--- src/rtl/fir_uart_pkg.sv ---
// Shared definitions for the UART frame controller: command codes, sync marker,
// FSM state encoding and header field positions.
package fir_uart_pkg;

    localparam logic [15:0] SYNC_WORD_DEF = 16'hA55A;

    localparam logic [3:0] CMD_LOAD   = 4'd1;
    localparam logic [3:0] CMD_STREAM = 4'd2;
    localparam logic [3:0] CMD_CLEAR  = 4'd3;

    localparam int unsigned HDR_CMD_MSB = 15;
    localparam int unsigned HDR_CMD_LSB = 12;
    localparam int unsigned HDR_LEN_MSB = 11;
    localparam int unsigned HDR_LEN_LSB = 0;

    typedef enum logic [1:0] {
        ST_IDLE,
        ST_HDR,
        ST_LOAD,
        ST_STREAM
    } state_t;

    function automatic logic [3:0] hdr_cmd(input logic [15:0] w);
        return w[HDR_CMD_MSB:HDR_CMD_LSB];
    endfunction

    function automatic logic [11:0] hdr_len(input logic [15:0] w);
        return w[HDR_LEN_MSB:HDR_LEN_LSB];
    endfunction

endpackage

--- src/rtl/fir_uart_ctrl_if.sv ---
// Word input, coefficient write port and sample valid/ready handshake of the
// frame controller. The master modport is the controller side.
interface fir_uart_ctrl_if #(
    parameter int unsigned ADDR_W = 4
);
    logic [15:0]       i_word;
    logic              i_wordval;
    logic              o_coef_we;
    logic [ADDR_W-1:0] o_coef_addr;
    logic [15:0]       o_coef_data;
    logic [15:0]       o_sample;
    logic              o_sample_val;
    logic              i_sample_rdy;

    modport master (
        input  i_word, i_wordval, i_sample_rdy,
        output o_coef_we, o_coef_addr, o_coef_data, o_sample, o_sample_val
    );

    modport slave (
        output i_word, i_wordval, i_sample_rdy,
        input  o_coef_we, o_coef_addr, o_coef_data, o_sample, o_sample_val
    );
endinterface

--- src/rtl/fir_ctrl_timeout.sv ---
// Inter-word timeout: down-counter reloaded on every word strobe and while
// disabled; expiry is flagged when it has run down to zero with no word arriving.
module fir_ctrl_timeout #(
    parameter int unsigned TIMEOUT_CLKS = 50000
) (
    input  logic i_clk,
    input  logic i_rstn,
    input  logic i_clr,
    input  logic i_en,
    output logic o_expire
);
    localparam int unsigned     CW       = $clog2(TIMEOUT_CLKS + 1);
    localparam logic [CW-1:0]   LOAD_VAL = CW'(TIMEOUT_CLKS - 1);

    logic [CW-1:0] r_cnt;

    // Reload on word or when idle, otherwise count down and stop at zero.
    always_ff @(posedge i_clk or negedge i_rstn) begin
        if (!i_rstn) begin
            r_cnt <= '0;
        end else if (i_clr || !i_en) begin
            r_cnt <= LOAD_VAL;
        end else if (r_cnt != '0) begin
            r_cnt <= r_cnt - CW'(1);
        end
    end

    // A word in the same cycle suppresses expiry; the FSM leaving its active
    // states drops i_en, so the pulse lasts one cycle.
    always_comb begin
        o_expire = i_en && !i_clr && (r_cnt == '0);
    end
endmodule

--- src/rtl/fir_uart_ctrl.sv ---
// Frame controller between the UART word assembler and the FIR core: parses
// sync/header frames, writes coefficients, forwards samples through a one-entry
// holding register and pulses the FIR clear.
module fir_uart_ctrl
    import fir_uart_pkg::*;
#(
    parameter int unsigned NUM_TAPS     = 16,
    parameter int unsigned ADDR_W       = 4,
    parameter int unsigned TIMEOUT_CLKS = 50000,
    parameter logic [15:0] SYNC_WORD    = SYNC_WORD_DEF
) (
    input  logic            i_clk,
    input  logic            i_rstn,
    fir_uart_ctrl_if.master bus,
    output logic            o_fir_clr,
    output logic            o_frame_done,
    output logic            o_busy,
    output logic            o_err_timeout,
    output logic            o_err_overflow,
    output logic            o_err_cmd
);
    state_t            r_state;
    state_t            w_state_nxt;
    logic [11:0]       r_count;
    logic [11:0]       r_len;
    logic [15:0]       r_sample;
    logic              r_sample_val;
    logic              r_ovf_frame;
    logic              r_coef_we;
    logic [ADDR_W-1:0] r_coef_addr;
    logic [15:0]       r_coef_data;
    logic              r_fir_clr;
    logic              r_frame_done;
    logic              r_err_tmo;
    logic              r_err_ovf;
    logic              r_err_cmd;

    logic [15:0]       w_word;
    logic              w_wordval;
    logic [3:0]        w_hdr_cmd;
    logic [11:0]       w_hdr_len;
    logic              w_load_len_ok;
    logic              w_last;
    logic              w_pop;
    logic              w_tmo_en;
    logic              w_expire;
    logic              w_coef_we;
    logic              w_fir_clr;
    logic              w_frame_done;
    logic              w_set_tmo;
    logic              w_set_ovf;
    logic              w_set_cmd;
    logic              w_clr_err;
    logic              w_accept;

    assign w_word        = bus.i_word;
    assign w_wordval     = bus.i_wordval;
    assign w_hdr_cmd     = hdr_cmd(w_word);
    assign w_hdr_len     = hdr_len(w_word);
    assign w_load_len_ok = (w_hdr_len != 12'd0) && (w_hdr_len <= 12'(NUM_TAPS));
    assign w_last        = (r_count == (r_len - 12'd1));
    assign w_pop         = r_sample_val && bus.i_sample_rdy;
    assign w_tmo_en      = (r_state != ST_IDLE);

    fir_ctrl_timeout #(
        .TIMEOUT_CLKS (TIMEOUT_CLKS)
    ) u_timeout (
        .i_clk    (i_clk),
        .i_rstn   (i_rstn),
        .i_clr    (w_wordval),
        .i_en     (w_tmo_en),
        .o_expire (w_expire)
    );

    // State register.
    always_ff @(posedge i_clk or negedge i_rstn) begin
        if (!i_rstn) begin
            r_state <= ST_IDLE;
        end else begin
            r_state <= w_state_nxt;
        end
    end

    // Next-state decode: words advance the frame, expiry falls back to IDLE.
    always_comb begin
        w_state_nxt = r_state;
        unique case (r_state)
            ST_IDLE: begin
                if (w_wordval && (w_word == SYNC_WORD)) begin
                    w_state_nxt = ST_HDR;
                end
            end
            ST_HDR: begin
                if (w_wordval) begin
                    if ((w_hdr_cmd == CMD_LOAD) && w_load_len_ok) begin
                        w_state_nxt = ST_LOAD;
                    end else if ((w_hdr_cmd == CMD_STREAM) && (w_hdr_len != 12'd0)) begin
                        w_state_nxt = ST_STREAM;
                    end else begin
                        w_state_nxt = ST_IDLE;
                    end
                end else if (w_expire) begin
                    w_state_nxt = ST_IDLE;
                end
            end
            ST_LOAD, ST_STREAM: begin
                if (w_wordval && w_last) begin
                    w_state_nxt = ST_IDLE;
                end else if (w_expire) begin
                    w_state_nxt = ST_IDLE;
                end
            end
            default: w_state_nxt = ST_IDLE;
        endcase
    end

    // Output decode: strobes and flag updates that get registered next edge.
    always_comb begin
        w_coef_we    = 1'b0;
        w_fir_clr    = 1'b0;
        w_frame_done = 1'b0;
        w_set_tmo    = 1'b0;
        w_set_ovf    = 1'b0;
        w_set_cmd    = 1'b0;
        w_clr_err    = 1'b0;
        w_accept     = 1'b0;
        unique case (r_state)
            ST_IDLE: begin
                w_clr_err = w_wordval && (w_word == SYNC_WORD);
            end
            ST_HDR: begin
                if (w_wordval) begin
                    case (w_hdr_cmd)
                        CMD_LOAD:   w_set_cmd = !w_load_len_ok;
                        CMD_STREAM: w_frame_done = (w_hdr_len == 12'd0);
                        CMD_CLEAR: begin
                            w_fir_clr    = 1'b1;
                            w_frame_done = 1'b1;
                        end
                        default:    w_set_cmd = 1'b1;
                    endcase
                end else begin
                    w_set_tmo = w_expire;
                end
            end
            ST_LOAD: begin
                if (w_wordval) begin
                    w_coef_we    = 1'b1;
                    w_frame_done = w_last;
                end else begin
                    w_set_tmo = w_expire;
                end
            end
            ST_STREAM: begin
                if (w_wordval) begin
                    w_accept     = !r_sample_val || w_pop;
                    w_set_ovf    = !w_accept;
                    // A drop on the final word also spoils this frame's completion.
                    w_frame_done = w_last && !r_ovf_frame && w_accept;
                end else begin
                    w_set_tmo = w_expire;
                end
            end
            default: ;
        endcase
    end

    // Registered strobes, coefficient port and sticky error flags.
    always_ff @(posedge i_clk or negedge i_rstn) begin
        if (!i_rstn) begin
            r_coef_we    <= 1'b0;
            r_coef_addr  <= '0;
            r_coef_data  <= '0;
            r_fir_clr    <= 1'b0;
            r_frame_done <= 1'b0;
            r_err_tmo    <= 1'b0;
            r_err_ovf    <= 1'b0;
            r_err_cmd    <= 1'b0;
        end else begin
            r_coef_we    <= w_coef_we;
            r_fir_clr    <= w_fir_clr;
            r_frame_done <= w_frame_done;
            if (w_coef_we) begin
                r_coef_addr <= r_count[ADDR_W-1:0];
                r_coef_data <= w_word;
            end
            if (w_clr_err) begin
                r_err_tmo <= 1'b0;
                r_err_ovf <= 1'b0;
                r_err_cmd <= 1'b0;
            end else begin
                if (w_set_tmo) r_err_tmo <= 1'b1;
                if (w_set_ovf) r_err_ovf <= 1'b1;
                if (w_set_cmd) r_err_cmd <= 1'b1;
            end
        end
    end

    // Frame length, word count and per-frame overflow tracking.
    always_ff @(posedge i_clk or negedge i_rstn) begin
        if (!i_rstn) begin
            r_count     <= '0;
            r_len       <= '0;
            r_ovf_frame <= 1'b0;
        end else if (w_wordval) begin
            if (r_state == ST_HDR) begin
                r_count     <= '0;
                r_len       <= w_hdr_len;
                r_ovf_frame <= 1'b0;
            end else if ((r_state == ST_LOAD) || (r_state == ST_STREAM)) begin
                r_count <= r_count + 12'd1;
                if (w_set_ovf) r_ovf_frame <= 1'b1;
            end
        end
    end

    // One-entry sample holding register; refill and drain may share an edge.
    always_ff @(posedge i_clk or negedge i_rstn) begin
        if (!i_rstn) begin
            r_sample     <= '0;
            r_sample_val <= 1'b0;
        end else if (w_accept) begin
            r_sample     <= w_word;
            r_sample_val <= 1'b1;
        end else if (w_pop) begin
            r_sample_val <= 1'b0;
        end
    end

    assign bus.o_coef_we    = r_coef_we;
    assign bus.o_coef_addr  = r_coef_addr;
    assign bus.o_coef_data  = r_coef_data;
    assign bus.o_sample     = r_sample;
    assign bus.o_sample_val = r_sample_val;
    assign o_fir_clr        = r_fir_clr;
    assign o_frame_done     = r_frame_done;
    assign o_busy           = (r_state != ST_IDLE) || r_sample_val;
    assign o_err_timeout    = r_err_tmo;
    assign o_err_overflow   = r_err_ovf;
    assign o_err_cmd        = r_err_cmd;
endmodule

--- src/flat_wrapper.sv ---
// flat-port wrapper written by rule: the top's interface ports become plain ports
module fir_uart_ctrl_flat import fir_uart_pkg::*;
#(
    parameter int unsigned NUM_TAPS     = 16,
    parameter int unsigned ADDR_W       = 4,
    parameter int unsigned TIMEOUT_CLKS = 50000,
    parameter logic [15:0] SYNC_WORD    = SYNC_WORD_DEF
)
  (i_clk, i_rstn, o_fir_clr, o_frame_done, o_busy, o_err_timeout, o_err_overflow, o_err_cmd, bus_i_word, bus_i_wordval, bus_i_sample_rdy, bus_o_coef_we, bus_o_coef_addr, bus_o_coef_data, bus_o_sample, bus_o_sample_val);
  fir_uart_ctrl_if #(.ADDR_W(ADDR_W)) bus_i ();
  input  logic i_clk;
  input  logic i_rstn;
  output logic o_fir_clr;
  output logic o_frame_done;
  output logic o_busy;
  output logic o_err_timeout;
  output logic o_err_overflow;
  output logic o_err_cmd;
  input wire logic [$bits(bus_i.i_word)-1:0] bus_i_word;
  input wire logic [$bits(bus_i.i_wordval)-1:0] bus_i_wordval;
  input wire logic [$bits(bus_i.i_sample_rdy)-1:0] bus_i_sample_rdy;
  output wire logic [$bits(bus_i.o_coef_we)-1:0] bus_o_coef_we;
  output wire logic [$bits(bus_i.o_coef_addr)-1:0] bus_o_coef_addr;
  output wire logic [$bits(bus_i.o_coef_data)-1:0] bus_o_coef_data;
  output wire logic [$bits(bus_i.o_sample)-1:0] bus_o_sample;
  output wire logic [$bits(bus_i.o_sample_val)-1:0] bus_o_sample_val;
  assign bus_i.i_word = bus_i_word;
  assign bus_i.i_wordval = bus_i_wordval;
  assign bus_i.i_sample_rdy = bus_i_sample_rdy;
  assign bus_o_coef_we = bus_i.o_coef_we;
  assign bus_o_coef_addr = bus_i.o_coef_addr;
  assign bus_o_coef_data = bus_i.o_coef_data;
  assign bus_o_sample = bus_i.o_sample;
  assign bus_o_sample_val = bus_i.o_sample_val;
  fir_uart_ctrl #(.NUM_TAPS(NUM_TAPS), .ADDR_W(ADDR_W), .TIMEOUT_CLKS(TIMEOUT_CLKS), .SYNC_WORD(SYNC_WORD)) u_core (.i_clk(i_clk), .i_rstn(i_rstn), .bus(bus_i), .o_fir_clr(o_fir_clr), .o_frame_done(o_frame_done), .o_busy(o_busy), .o_err_timeout(o_err_timeout), .o_err_overflow(o_err_overflow), .o_err_cmd(o_err_cmd));
endmodule
--- config.mk ---
export PLATFORM = asap7
export DESIGN_NAME = fir_uart_ctrl_flat
export DESIGN_NICKNAME = d
export VERILOG_FILES = /design/src/rtl/fir_uart_pkg.sv /design/src/rtl/fir_uart_ctrl_if.sv /design/src/rtl/fir_ctrl_timeout.sv /design/src/rtl/fir_uart_ctrl.sv /design/src/flat_wrapper.sv
export SDC_FILE = /design/constraint.sdc
export NUM_CORES = 1
export LEC_CHECK = 0
export BUFFER_PORTS_ARGS = -buffer_cell BUFx2_ASAP7_75t_R
export CORE_ASPECT_RATIO = 0.75
export CORE_MARGIN = 1.2
export CORE_UTILIZATION = 50
export CORNER = TC
export DETAILED_ROUTE_END_ITERATION = 10
export GPL_ROUTABILITY_DRIVEN = 0
export HOLD_SLACK_MARGIN = 12.0
export PLACE_DENSITY = 0.84
export RECOVER_POWER = 100
export REMOVE_ABC_BUFFERS = 1
export SLEW_MARGIN = 20
export SYNTH_ARGS = -nofsm -noshare
export SYNTH_HDL_FRONTEND = slang
export SYNTH_SLANG_ARGS = --single-unit
export TNS_END_PERCENT = 100
--- constraint.sdc ---
# times in ps, capacitances in fF
create_clock -name i_clk -period 740 [get_ports i_clk]
set_clock_uncertainty 10 [all_clocks]
set_input_delay 37 -clock i_clk [delete_from_list [all_inputs] [get_ports i_clk]]
set_output_delay 37 -clock i_clk [all_outputs]
set_load 3 [all_outputs]
* Word-level counts from Yosys, hierarchy flattened
Cells that the tools add are included.
** Storage, ports and cells
- Register bits :: 86
- Input bits :: 20
- Output and inout bits :: 44
- Logic and storage cells :: 108
** Operators by class
- Add/sub/neg operators :: 3
- Magnitude comparators :: 1
- Eq/ne operators :: 9
- Mux-type cells :: 41
- Reduce and logical (&&, ||, !) cells :: 39
** Operators with widths (number)
- $mux 16 :: 2
- $mux 1 :: 27
- $mux 12 :: 2
- $eq 16x16->1 const B :: 1
- $logic_not 16->1 :: 1
- $reduce_bool 16->1 :: 1
- $reduce_bool 2->1 :: 8
- $sub 16x1->16 const B :: 1
- $add 12x1->12 const B :: 1
- $eq 12x12->1 :: 1
- $le 12x5->1 const B :: 1
- $logic_not 12->1 :: 1
- $mux 2 :: 6
- $reduce_bool 12->1 :: 1
- $sub 12x1->12 const B :: 1
- $logic_and 1x1->1 :: 10
- $eq 4x2->1 const B :: 2
- $logic_not 1->1 :: 6
- $pmux 2 s3 :: 1
- $eq 2x2->1 const B :: 2
- $eq 4x1->1 const B :: 1
- $logic_or 1x1->1 :: 4
- $pmux 1 s2 :: 2
- $reduce_and 2->1 :: 2
- 7 further kinds :: 8

* Depth between registers and ports, before layout
Gate-level depths: netlist (run 1).
- Depth after elaboration :: 8
- Mapped depth :: 8
- Mapped depth without buffers :: 6

* Hierarchy
From an unflattened synthesis (run 1), not the netlist that was laid out.
** Unflattened totals
- Cells, all modules :: 476
- Area, all modules :: 68.978 sq um
** By module, submodules not included
- fir_uart_ctrl :: instances 1, cells an instance 365, area an instance 53.042 sq um, seq. area each 26.536 sq um
- fir_ctrl_timeout :: instances 1, cells an instance 111, area an instance 15.936 sq um, seq. area each 6.065 sq um

* Least setup slack after synthesis (run 1)
Ideal clock, no wire load.
- Path kind :: register to register
- From :: register u_core.r_count[2]
- To :: register u_core.r_count[11]
- Library setup time :: 18.6 ps
- Arrival time :: 321.7 ps
- Data required time :: 711.4 ps
- Slack :: 389.8 ps
- Stages on the path, launching flop included :: 8
- Path buffers :: 1
- Clock period less this slack :: 350.2 ps
- Cells stage by stage :: DFFASRHQNx1 BUFx6f OR4x1 OR3x1 OR5x1 OR3x1 XOR2x2 AND2x4
** Between the ends
- Word-level cells in the longest chain between the ends :: 3
** Ends and longest elaborated chain
- start: declaration :: RTL line fir_uart_ctrl.sv:24 : logic [11:0] r_count;
- start signal: assignment :: RTL line fir_uart_ctrl.sv:211 : r_count <= r_count + 12'd1;
- $add 12x1->12 :: RTL line fir_uart_ctrl.sv:211
- $mux 12 :: RTL line fir_uart_ctrl.sv:210 : end else if ((r_state == ST_LOAD) || (r_state == ST_STREAM)) begin
- $mux 12 :: RTL line fir_uart_ctrl.sv:206 : if (r_state == ST_HDR) begin
No other way between the ends. The select of a mux whose other input is x is not followed.
A chain may end at the register's enable or synchronous reset.

* Worst setup path in the final report (run 1)
- From :: register u_core.r_count[0]
- To :: register u_core.r_count[11]
The elaborated chain is that of the path after synthesis.

==> impl_metrics.yaml, run 1 <==
outcome:
  status: "finished, final reports clean"
critical_path:
  path_cells: "OR4x1, OR3x1, OR5x1, OR3x1, XOR2x2, AND2x4"
  worstSetupPathType: "flip-flop to flip-flop"
  cp.depth: 6
  reg2regPathDepth: 6
  end_kind: "flip-flop"
  path_buf_inv: 0
  crit_arrival_ps: 427
  startpoint_type: "flip-flop"
  r2r_start: "u_core.r_count[0]"
  crit_slowest_cell: "DFFASRHQNx1"
  cp_max_fo: 8
  reg2reg_to: "u_core.r_count[11]"
  r2r_slack_ps: 354
  cp_top_family: "simple AND/OR/NAND/NOR gates"
  crit_required_ps: 781
  critPathMaxStageDelay_ps: 90
  path_common_cell: "OR3x1"
sta:
  fmax_ghz: 2.59
  slew_viol_final: 0
  relSlewSlack_pct: 27.5
  rsz0062_at_grt: "false"
  setup_slack_ps: 354
  tightestPinTransition_ps: 232
  period_needed_ps: 386
  setup_tns_ps: 0
  setup_viol: 0
  final_hold_viol_count: 0
  finalCritPeriodShare_pct: 52.2
floorplanning:
  start_util_pct: 51.7
  num_rows: 36
  die_y_um: 12.4
  dieArea_um2: 195
  io_pins: 64
  core_um2: 129
  die_x_um: 15.7
clock_tree:
  clk_pin_slew_ps: 28
  cts_sinks: 86
  htreeDepth: 3
  postCtsSetupBuffers: 0
  cts-root-buf: "BUFx4"
  cts_buffers: 9
  clock_latency_ps: 66
  tritoncts: "done"
  clock_path_buffers: 2
  cts_resized: 0
finish:
  fin_nets: 666
  antenna_cells: 0
  final_cell_mix: "BUFx2, DFFASRHQNx1, TIEHIx1"
  design_area_um2: 80.3
  final_common_cell: "BUFx2"
  drive_above_1_share_pct: 30.4
  area_delta_synth_final_pct: 20.4
detailed_routing:
  drc: 0
  wl_m4_um: 189
  firstDrtPassIters: 4
  wl_m3_um: 670
  drt-initial-drc-count: 74
  post_drt_wl_per_cell_um: 1.91
  ant_nets: 0
  top_layer: "M5"
  wl_m2_um: 489
  vias_per_cell: 6.71
  vias: 4854
  route.final.wire_length_mm: 1.38
synth:
  synth_comb_area_leader: "simple AND/OR/NAND/NOR gates"
  ys_warn_count: 1
  syn_area_um2: 66.7
  synth_xor_area_share_pct: 5.77
  synth-simple-area-share_pct: 23.7
  yosysSeqAreaShare_pct: 48.9
  ys_ff_latch: 86
  ys_types: 33
  synthCells: 465
  synth_compound_area_share_pct: 14.5
  syn_area_per_cell_um2: 0.144
  synthAdderAreaFrac_pct: 0
job:
  cap_violations: 0
placed_design:
  preCtsSetupSlack_ps: 362
  port_buffers: 63
  dp_hpwl_um: 965
  placed_area_um2: 75.6
hold_path:
  hold_class: "input pin to async pin"
grt:
  grt_pass1_wl_mm: 2.24
  grt_use_total_pct: 8.91
  grt_start_max_net_pins: 82
  grt_pass1_vias: 4515
  overflow: 0
power_and_ir_drop:
  power_uw: 607
  powerDensity_mw_per_mm2: 7560
  power.leakage_uw: 0.0530
  vdd_drop_max_mv: 2.13
==> metrics by stage <==
step / hold WS, ps / std cells / utilization (%)
floorplan: 5.84 / 527 / -
detailed placement: 24.5 / 665 / 58.5
global route: 13.7 / 723 / 62.2
global placement: 24.3 / 665 / 58.5
finish: 14.5 / 723 / 62.2
CTS: 14.5 / 721 / 62.2
==> report_power, final <==
part,internal [µW],switching [µW],leakage (µW)
clock,27.6,50.5,0.00180
combinational,139,134,0.0362
sequential,198,57.9,0.0151
total,365,242,0.0530
==> state kept, by name (all words and copies together) (netlist names), 2 cells and up <==
name                    count
u_core.u_timeout.r_cnt     16
u_core.r_count             12
u_core.bus.o_sample        16
u_core.r_len               12
u_core.bus.o_coef_addr      4
u_core.bus.o_coef_data     16
u_core.r_state              2
==> area by class of cell <==
cell class,instances,area [µm²]
tap,72,2.10
timing repair buffer,108,7.87
clock buffer,10,0.991
sequential,86,32.6
clock inverter,6,0.758
inverter,66,2.89
tie,86,3.76
multi-input combinational,289,29.4
fill,647,48.8
==> synth_stat cells <==
library cell,number,area share [%]
AO32x1,1,0.17
NAND3x1,2,0.48
OA211x2,4,0.70
DFFASRHQNx1,86,49
AND2x2,12,1.6
AO31x2,2,0.70
OR2x2,2,0.26
TIEHIx1,1,0.066
AO22x1,2,0.39
INVx1,65,4.3
OR3x1,14,1.8
AND4x1,10,1.5
AND5x1,4,0.70
AO21x1,42,5.5
BUFx6f,1,0.22
BUFx4f,1,0.17
OAI21x1,5,0.87
BUFx2,19,2.1
OAI22x1,2,0.44
NOR2x1,45,5.9
XNOR2x2,17,4.1
XOR2x2,7,1.7
OA22x2,1,0.22
AOI21x1,6,1.0
AND2x4,1,0.22
OR4x1,12,1.8
INVx2,1,0.087
AND3x1,29,3.8
OA21x2,27,4.1
OR5x1,5,0.87
BUFx3,2,0.26
NAND2x1,36,4.7
OA31x2,1,0.33
==> layer usage <==
layer	up-vias	GRT usage, %
M5	0	2.19
M6	0	0
M1	1807	-
M4	49	3.13
M7	-	0
M3	371	17.9
M2	2627	20.5
==> kinds of logic (layout without fill, tap and decap cells) <==
kind of cell,Yosys count,in the layout
AO/OA/AOI/OAI,93,93
buffers and inverters,89,190
other,1,86
AND/OR/NAND/NOR,172,172
XOR/XNOR,24,24
flip-flops,86,86
==> tightest hold or removal path: stages <==
cell   delay (ps)
BUFx2          13
BUFx2          16
BUFx2          16
BUFx2          17
BUFx2          24
==> what timing repair did <==
action / CTS / global route
endpoints found under the hold margin: 56 / 0
endpoints found under the setup margin: 0 / 0
hold buffers: 40 / 0
==> worst max path at each step <==
| stage | from | end | slack (ps) |
|---|---|---|---|
| floorplan | u_core.r_state[1] | u_core.bus.o_coef_addr[0] | 367 |
| global placement | u_core.r_state[1] | u_core.u_timeout.r_cnt[8] | 372 |
| detailed placement | u_core.r_state[1] | u_core.u_timeout.r_cnt[5] | 362 |
| CTS | u_core.r_state[1] | u_core.u_timeout.r_cnt[5] | 356 |
| global route | u_core.r_state[1] | u_core.u_timeout.r_cnt[5] | 344 |
| finish | u_core.r_count[0] | u_core.r_count[11] | 354 |
Power figures use the tool's default switching activity.
==> run 2, diff against run 1 <==
- PLACE_DENSITY: 0.84 -> 0.87
- clock period: 740 -> 340 ps (I/O delays scaled with it)
==> impl_metrics.yaml, run 2 (synthesis gave the netlist of run 1 again) <==
outcome:
  status: "finished, violations left"
  violations: "max-slew violations"
clock_tree:
  tritoncts: "done"
  clk_pin_slew_ps: 25
  cts_buffers: 9
  htreeDepth: 3
  cts-root-buf: "BUFx4"
  cts_sinks: 86
  clock_path_buffers: 2
  clock_latency_ps: 65
critical_path:
  crit_arrival_ps: 382
  startpoint_type: "flip-flop"
  crit_required_ps: 390
  worstSetupPathType: "flip-flop to flip-flop"
  end_kind: "flip-flop"
  r2r_slack_ps: 7
  cp_max_fo: 13
finish:
  area_delta_synth_final_pct: 27.2
  fin_nets: 722
  fillerInstances: 584
  final_common_cell: "BUFx2"
  final_cell_mix: "BUFx2, DFFASRHQNx1, TIEHIx1"
  final-seq-area_um2: 32.6
  antenna_cells: 0
  drive_above_1_share_pct: 36.1
  multiInputGateArea_um2: 29.4
sta:
  relSlewSlack_pct: -19.7
  rsz0062_at_grt: "false"
  finalCritPeriodShare_pct: 97.9
  fmax_ghz: 3.01
  final_hold_viol_count: 0
  setup_viol: 0
  setup_tns_ps: 0
  tightestPinTransition_ps: 383
  period_needed_ps: 333
  slew_viol_final: 87
  whs_ps: 17.3
floorplanning:
  io_pins: 64
  dieArea_um2: 195
  num_rows: 36
  die_x_um: 15.7
  core_um2: 129
  start_util_pct: 51.7
  die_y_um: 12.4
detailed_routing:
  post_drt_wl_per_cell_um: 1.83
  vias: 5187
  firstDrtPassIters: 3
  drc: 0
  ant_nets: 0
  drt-initial-drc-count: 123
  vias_per_cell: 6.66
  route.final.wire_length_mm: 1.43
power_and_ir_drop:
  powerDensity_mw_per_mm2: 16700
  power.leakage_uw: 0.0593
  vdd_drop_max_mv: 4.73
job:
  cap_violations: 0
grt:
  grt_util_m3_pct: 18.8
  grt_start_max_net_pins: 87
  m2_usage_pct: 21.1
  grt_use_total_pct: 9.13
  use_m4_pct: 2.58
  overflow: 0
  grt_pass1_wl_mm: 2.32
  busiest_layer: "M2"
  grt_pass1_vias: 4801
placed_design:
  dp_hpwl_um: 957
  port_buffers: 63
hold_path:
  hold_class: "input pin to flip-flop"
-- run 2: changes by cell type in the layout (fill, tap and decap cells not counted), sizes merged --
cell	change
INV	-3
CKINVDC	-1
BUF	+60
-- run 2: report_power, final --
part / internal, µW / leakage, µW / switching, µW / total, µW
clock: 90.1 / 0.00222 / 99.4 / 189
sequential: 431 / 0.0151 / 101 / 532
combinational: 359 / 0.0421 / 339 / 698
total: 880 / 0.0593 / 539 / 1420
-- run 2: path summary, 6_finish.rpt --
check | from | to | depth (start not counted)
max | u_core.r_state[0] | u_core.r_len[11] | 6
min | bus_i_word[7] | u_core.bus.o_coef_data[7] | 5
max reg2reg | u_core.r_state[0] | u_core.r_len[11] | 6
min reg2reg | u_core.u_timeout.r_cnt[6] | u_core.u_timeout.r_cnt[6] | 1
max in group asynchronous | i_rstn | u_core.r_len[10] | 5
min in group asynchronous | i_rstn | u_core.u_timeout.r_cnt[12] | 5
-- run 2: metal layers --
metal	part of all wire [%]	wire, µm
M6	0	0
M5	2.6	37
M4	13	182
M2	35	493
M7	0	0
M3	50	714
-- run 2: area by class of cell --
| cell class | count | share of cell area [%] |
|---|---|---|
| clock buffers | 14 | 1.94 |
| well taps | 72 | 2.47 |
| multi-input cells | 289 | 34.6 |
| tie cells | 86 | 4.43 |
| repair buffers | 164 | 14.6 |
| inverters | 66 | 3.42 |
| flip-flops and latches | 86 | 38.4 |
| clock inverters | 2 | 0.172 |
-- run 2: critical path: stages, from the launching register on --
cell and delay [ps]:
DFFASRHQNx1 96, INVx1 40, AND3x1 77, BUFx3 44
NOR2x1 13, AO21x1 24, BUFx2 19
-- run 2: what timing repair did --
| action | in CTS | in global routing |
|---|---|---|
| setup buffers | 0 | 0 |
| hold endpoints to repair | 148 | 0 |
| hold buffers | 74 | 0 |
-- run 2: stage by stage --
| stage | setup slack [ps] | cells | utilization, % | cell area (µm²) | power, µW |
|---|---|---|---|---|---|
| floorplan | -32.9 | 527 | - | 68.6 | 1000 |
| global placement | 24.8 | 689 | 60.3 | 77.9 | 1180 |
| detailed placement | 19.3 | 689 | 60.3 | 77.9 | 1190 |
| CTS | 14.3 | 779 | 66.0 | 85.2 | 1410 |
| global route | 2.05 | 779 | 65.7 | 84.9 | 1470 |
| finish | 7.29 | 779 | 65.7 | 84.9 | 1420 |
==> run 3, diff against run 2 <==
- PLACE_DENSITY: 0.87 -> 0.73
==> impl_metrics.yaml, run 3 (synthesis gave the netlist of run 1 again) <==
detailed_routing:
  route.final.wire_length_mm: 1.38
  wl_m3_um: 654
  drt-initial-drc-count: 128
  vias_per_cell: 6.43
  firstDrtPassIters: 4
  wl_m2_um: 523
  wl_m4_um: 155
  post_drt_wl_per_cell_um: 1.76
  drc: 0
  vias: 5020
  ant_nets: 0
placed_design:
  port_buffers: 63
  placed_area_um2: 77.9
  dp_hpwl_um: 946
  dpl.cell_count: 689
clock_tree:
  clock_path_buffers: 2
  cts_buffers: 9
  cts-root-buf: "BUFx4"
  clock_latency_ps: 65
  cts_sinks: 86
  tritoncts: "done"
  clk_pin_slew_ps: 26
  htreeDepth: 3
  cts_resized: 0
grt:
  overflow: 0
  grt_start_max_net_pins: 51
  grt_use_total_pct: 8.84
  grt_pass1_vias: 4743
  grt_pass1_wl_mm: 2.25
sta:
  finalCritPeriodShare_pct: 96.7
  tightestPinTransition_ps: 227
  slew_viol_final: 0
  whs_ps: 16.9
  setup_viol: 0
  period_needed_ps: 329
  rsz0062_at_grt: "false"
  fmax_ghz: 3.04
  relSlewSlack_pct: 29.1
  final_hold_viol_count: 0
  setup_tns_ps: 0
hold_path:
  hold_start: "bus_i_word[5]"
  hold_path_end: "u_core.r_len[5]"
  hold_class: "input pin to flip-flop"
  holdPathStages: 5
critical_path:
  end_kind: "flip-flop"
  crit_start: "u_core.r_state[1]"
  startpoint_type: "flip-flop"
  critPathMaxStageDelay_ps: 88
  crit_slowest_cell: "DFFASRHQNx1"
  r2r_slack_ps: 11
  worstSetupPathType: "flip-flop to flip-flop"
  path_cells: "INVx1, AND3x1, BUFx2, NOR2x1, AO21x1, BUFx2"
  r2r_start: "u_core.r_state[1]"
  reg2reg_to: "u_core.bus.o_coef_data[11]"
  crit_arrival_ps: 380
  reg2regPathDepth: 6
  crit_required_ps: 391
  cp_max_fo: 22
  path_common_cell: "BUFx2"
floorplanning:
  die_y_um: 12.4
  io_pins: 64
  dieArea_um2: 195
  start_util_pct: 51.7
  die_x_um: 15.7
  num_rows: 36
  core_um2: 129
power_and_ir_drop:
  switchingPower_uw: 525
  p_clk_share_pct: 13.2
  sequentialPowerShare_pct: 37.8
  vdd_drop_max_mv: 4.61
  power.leakage_uw: 0.0590
  switching_share_pct: 37.6
  intPower_uw: 870
  power_frac_comb_pct: 49.0
  powerDensity_mw_per_mm2: 16500
finish:
  final_cell_mix: "BUFx2, DFFASRHQNx1, TIEHIx1"
  final_common_cell: "BUFx2"
  multiInputGateArea_um2: 29.4
  design_area_um2: 84.8
  finalCoreUtilization_pct: 65.7
  fin_nets: 724
  drive_above_1_share_pct: 36.1
  instances_no_fill: 781
  antenna_cells: 0
  fillerInstances: 703
  area_delta_synth_final_pct: 27.1
  final-seq-area_um2: 32.6
outcome:
  status: "finished, final reports clean"
job:
  cap_violations: 0
run 3: worst max-delay path by stage:
stage | endpoint | slack (ps) | depth (start not counted)
after CTS | u_core.r_count[11] | 16 | 6
after detailed placement | u_core.r_count[11] | 22 | 6
final | u_core.bus.o_coef_data[11] | 11 | 6
after global routing | u_core.bus.o_coef_data[7] | 4 | 6
after global placement | u_core.r_count[11] | 25 | 6
after floorplan | u_core.bus.o_coef_addr[0] | -33 | 3
run 3: power by group through the flow:
stage / Combinational [µW] / Clock [µW] / Sequential [µW]
global placement: 638 / 0 / 534
floorplan: 457 / 0 / 547
CTS: 686 / 187 / 528
detailed placement: 643 / 0 / 536
global route: 718 / 194 / 536
finish: 684 / 184 / 527
run 3: critical path, delay by kind of cell (launching register included):
| kind | cells | cell delay (ps) |
|---|---|---|
| AOI/OAI and AO/OA | 1 | 25 |
| buffers and inverters | 3 | 126 |
| and+or+nand+nor | 2 | 62 |
| DFF | 1 | 88 |
run 3: timing repair:
item / CTS / global route
hold buffers: 76 / 0
endpoints found under the hold margin: 147 / 0
setup buffers: 0 / 0
run 3: final cells by class:
cell class | instances | share of cell area (%)
Sequential cell | 86 | 38.4
Multi-Input combinational cell | 289 | 34.6
Timing Repair Buffer | 166 | 14.5
Tie cell | 86 | 4.44
Inverter | 66 | 3.40
Tap cell | 72 | 2.48
Clock buffer | 14 | 1.87
Clock inverter | 2 | 0.206
run 3: through the flow:
stage                     setup WS [ps]  total power [µW]
after floorplan                   -32.9              1000
after global placement             25.1              1170
after detailed placement           22.0              1180
after CTS                          15.5              1400
after global routing               4.21              1450
final                              11.1              1400
run 3: routing by layer:
layer  global-route usage (%)  share of wire, %  up-vias
M1                          -                 -     1923
M2                       21.5                38     2722
M3                       17.3                47      329
M4                       2.34                11       46
M5                       2.36               3.1        0
M6                          0                 0        0
M7                          0                 0        -
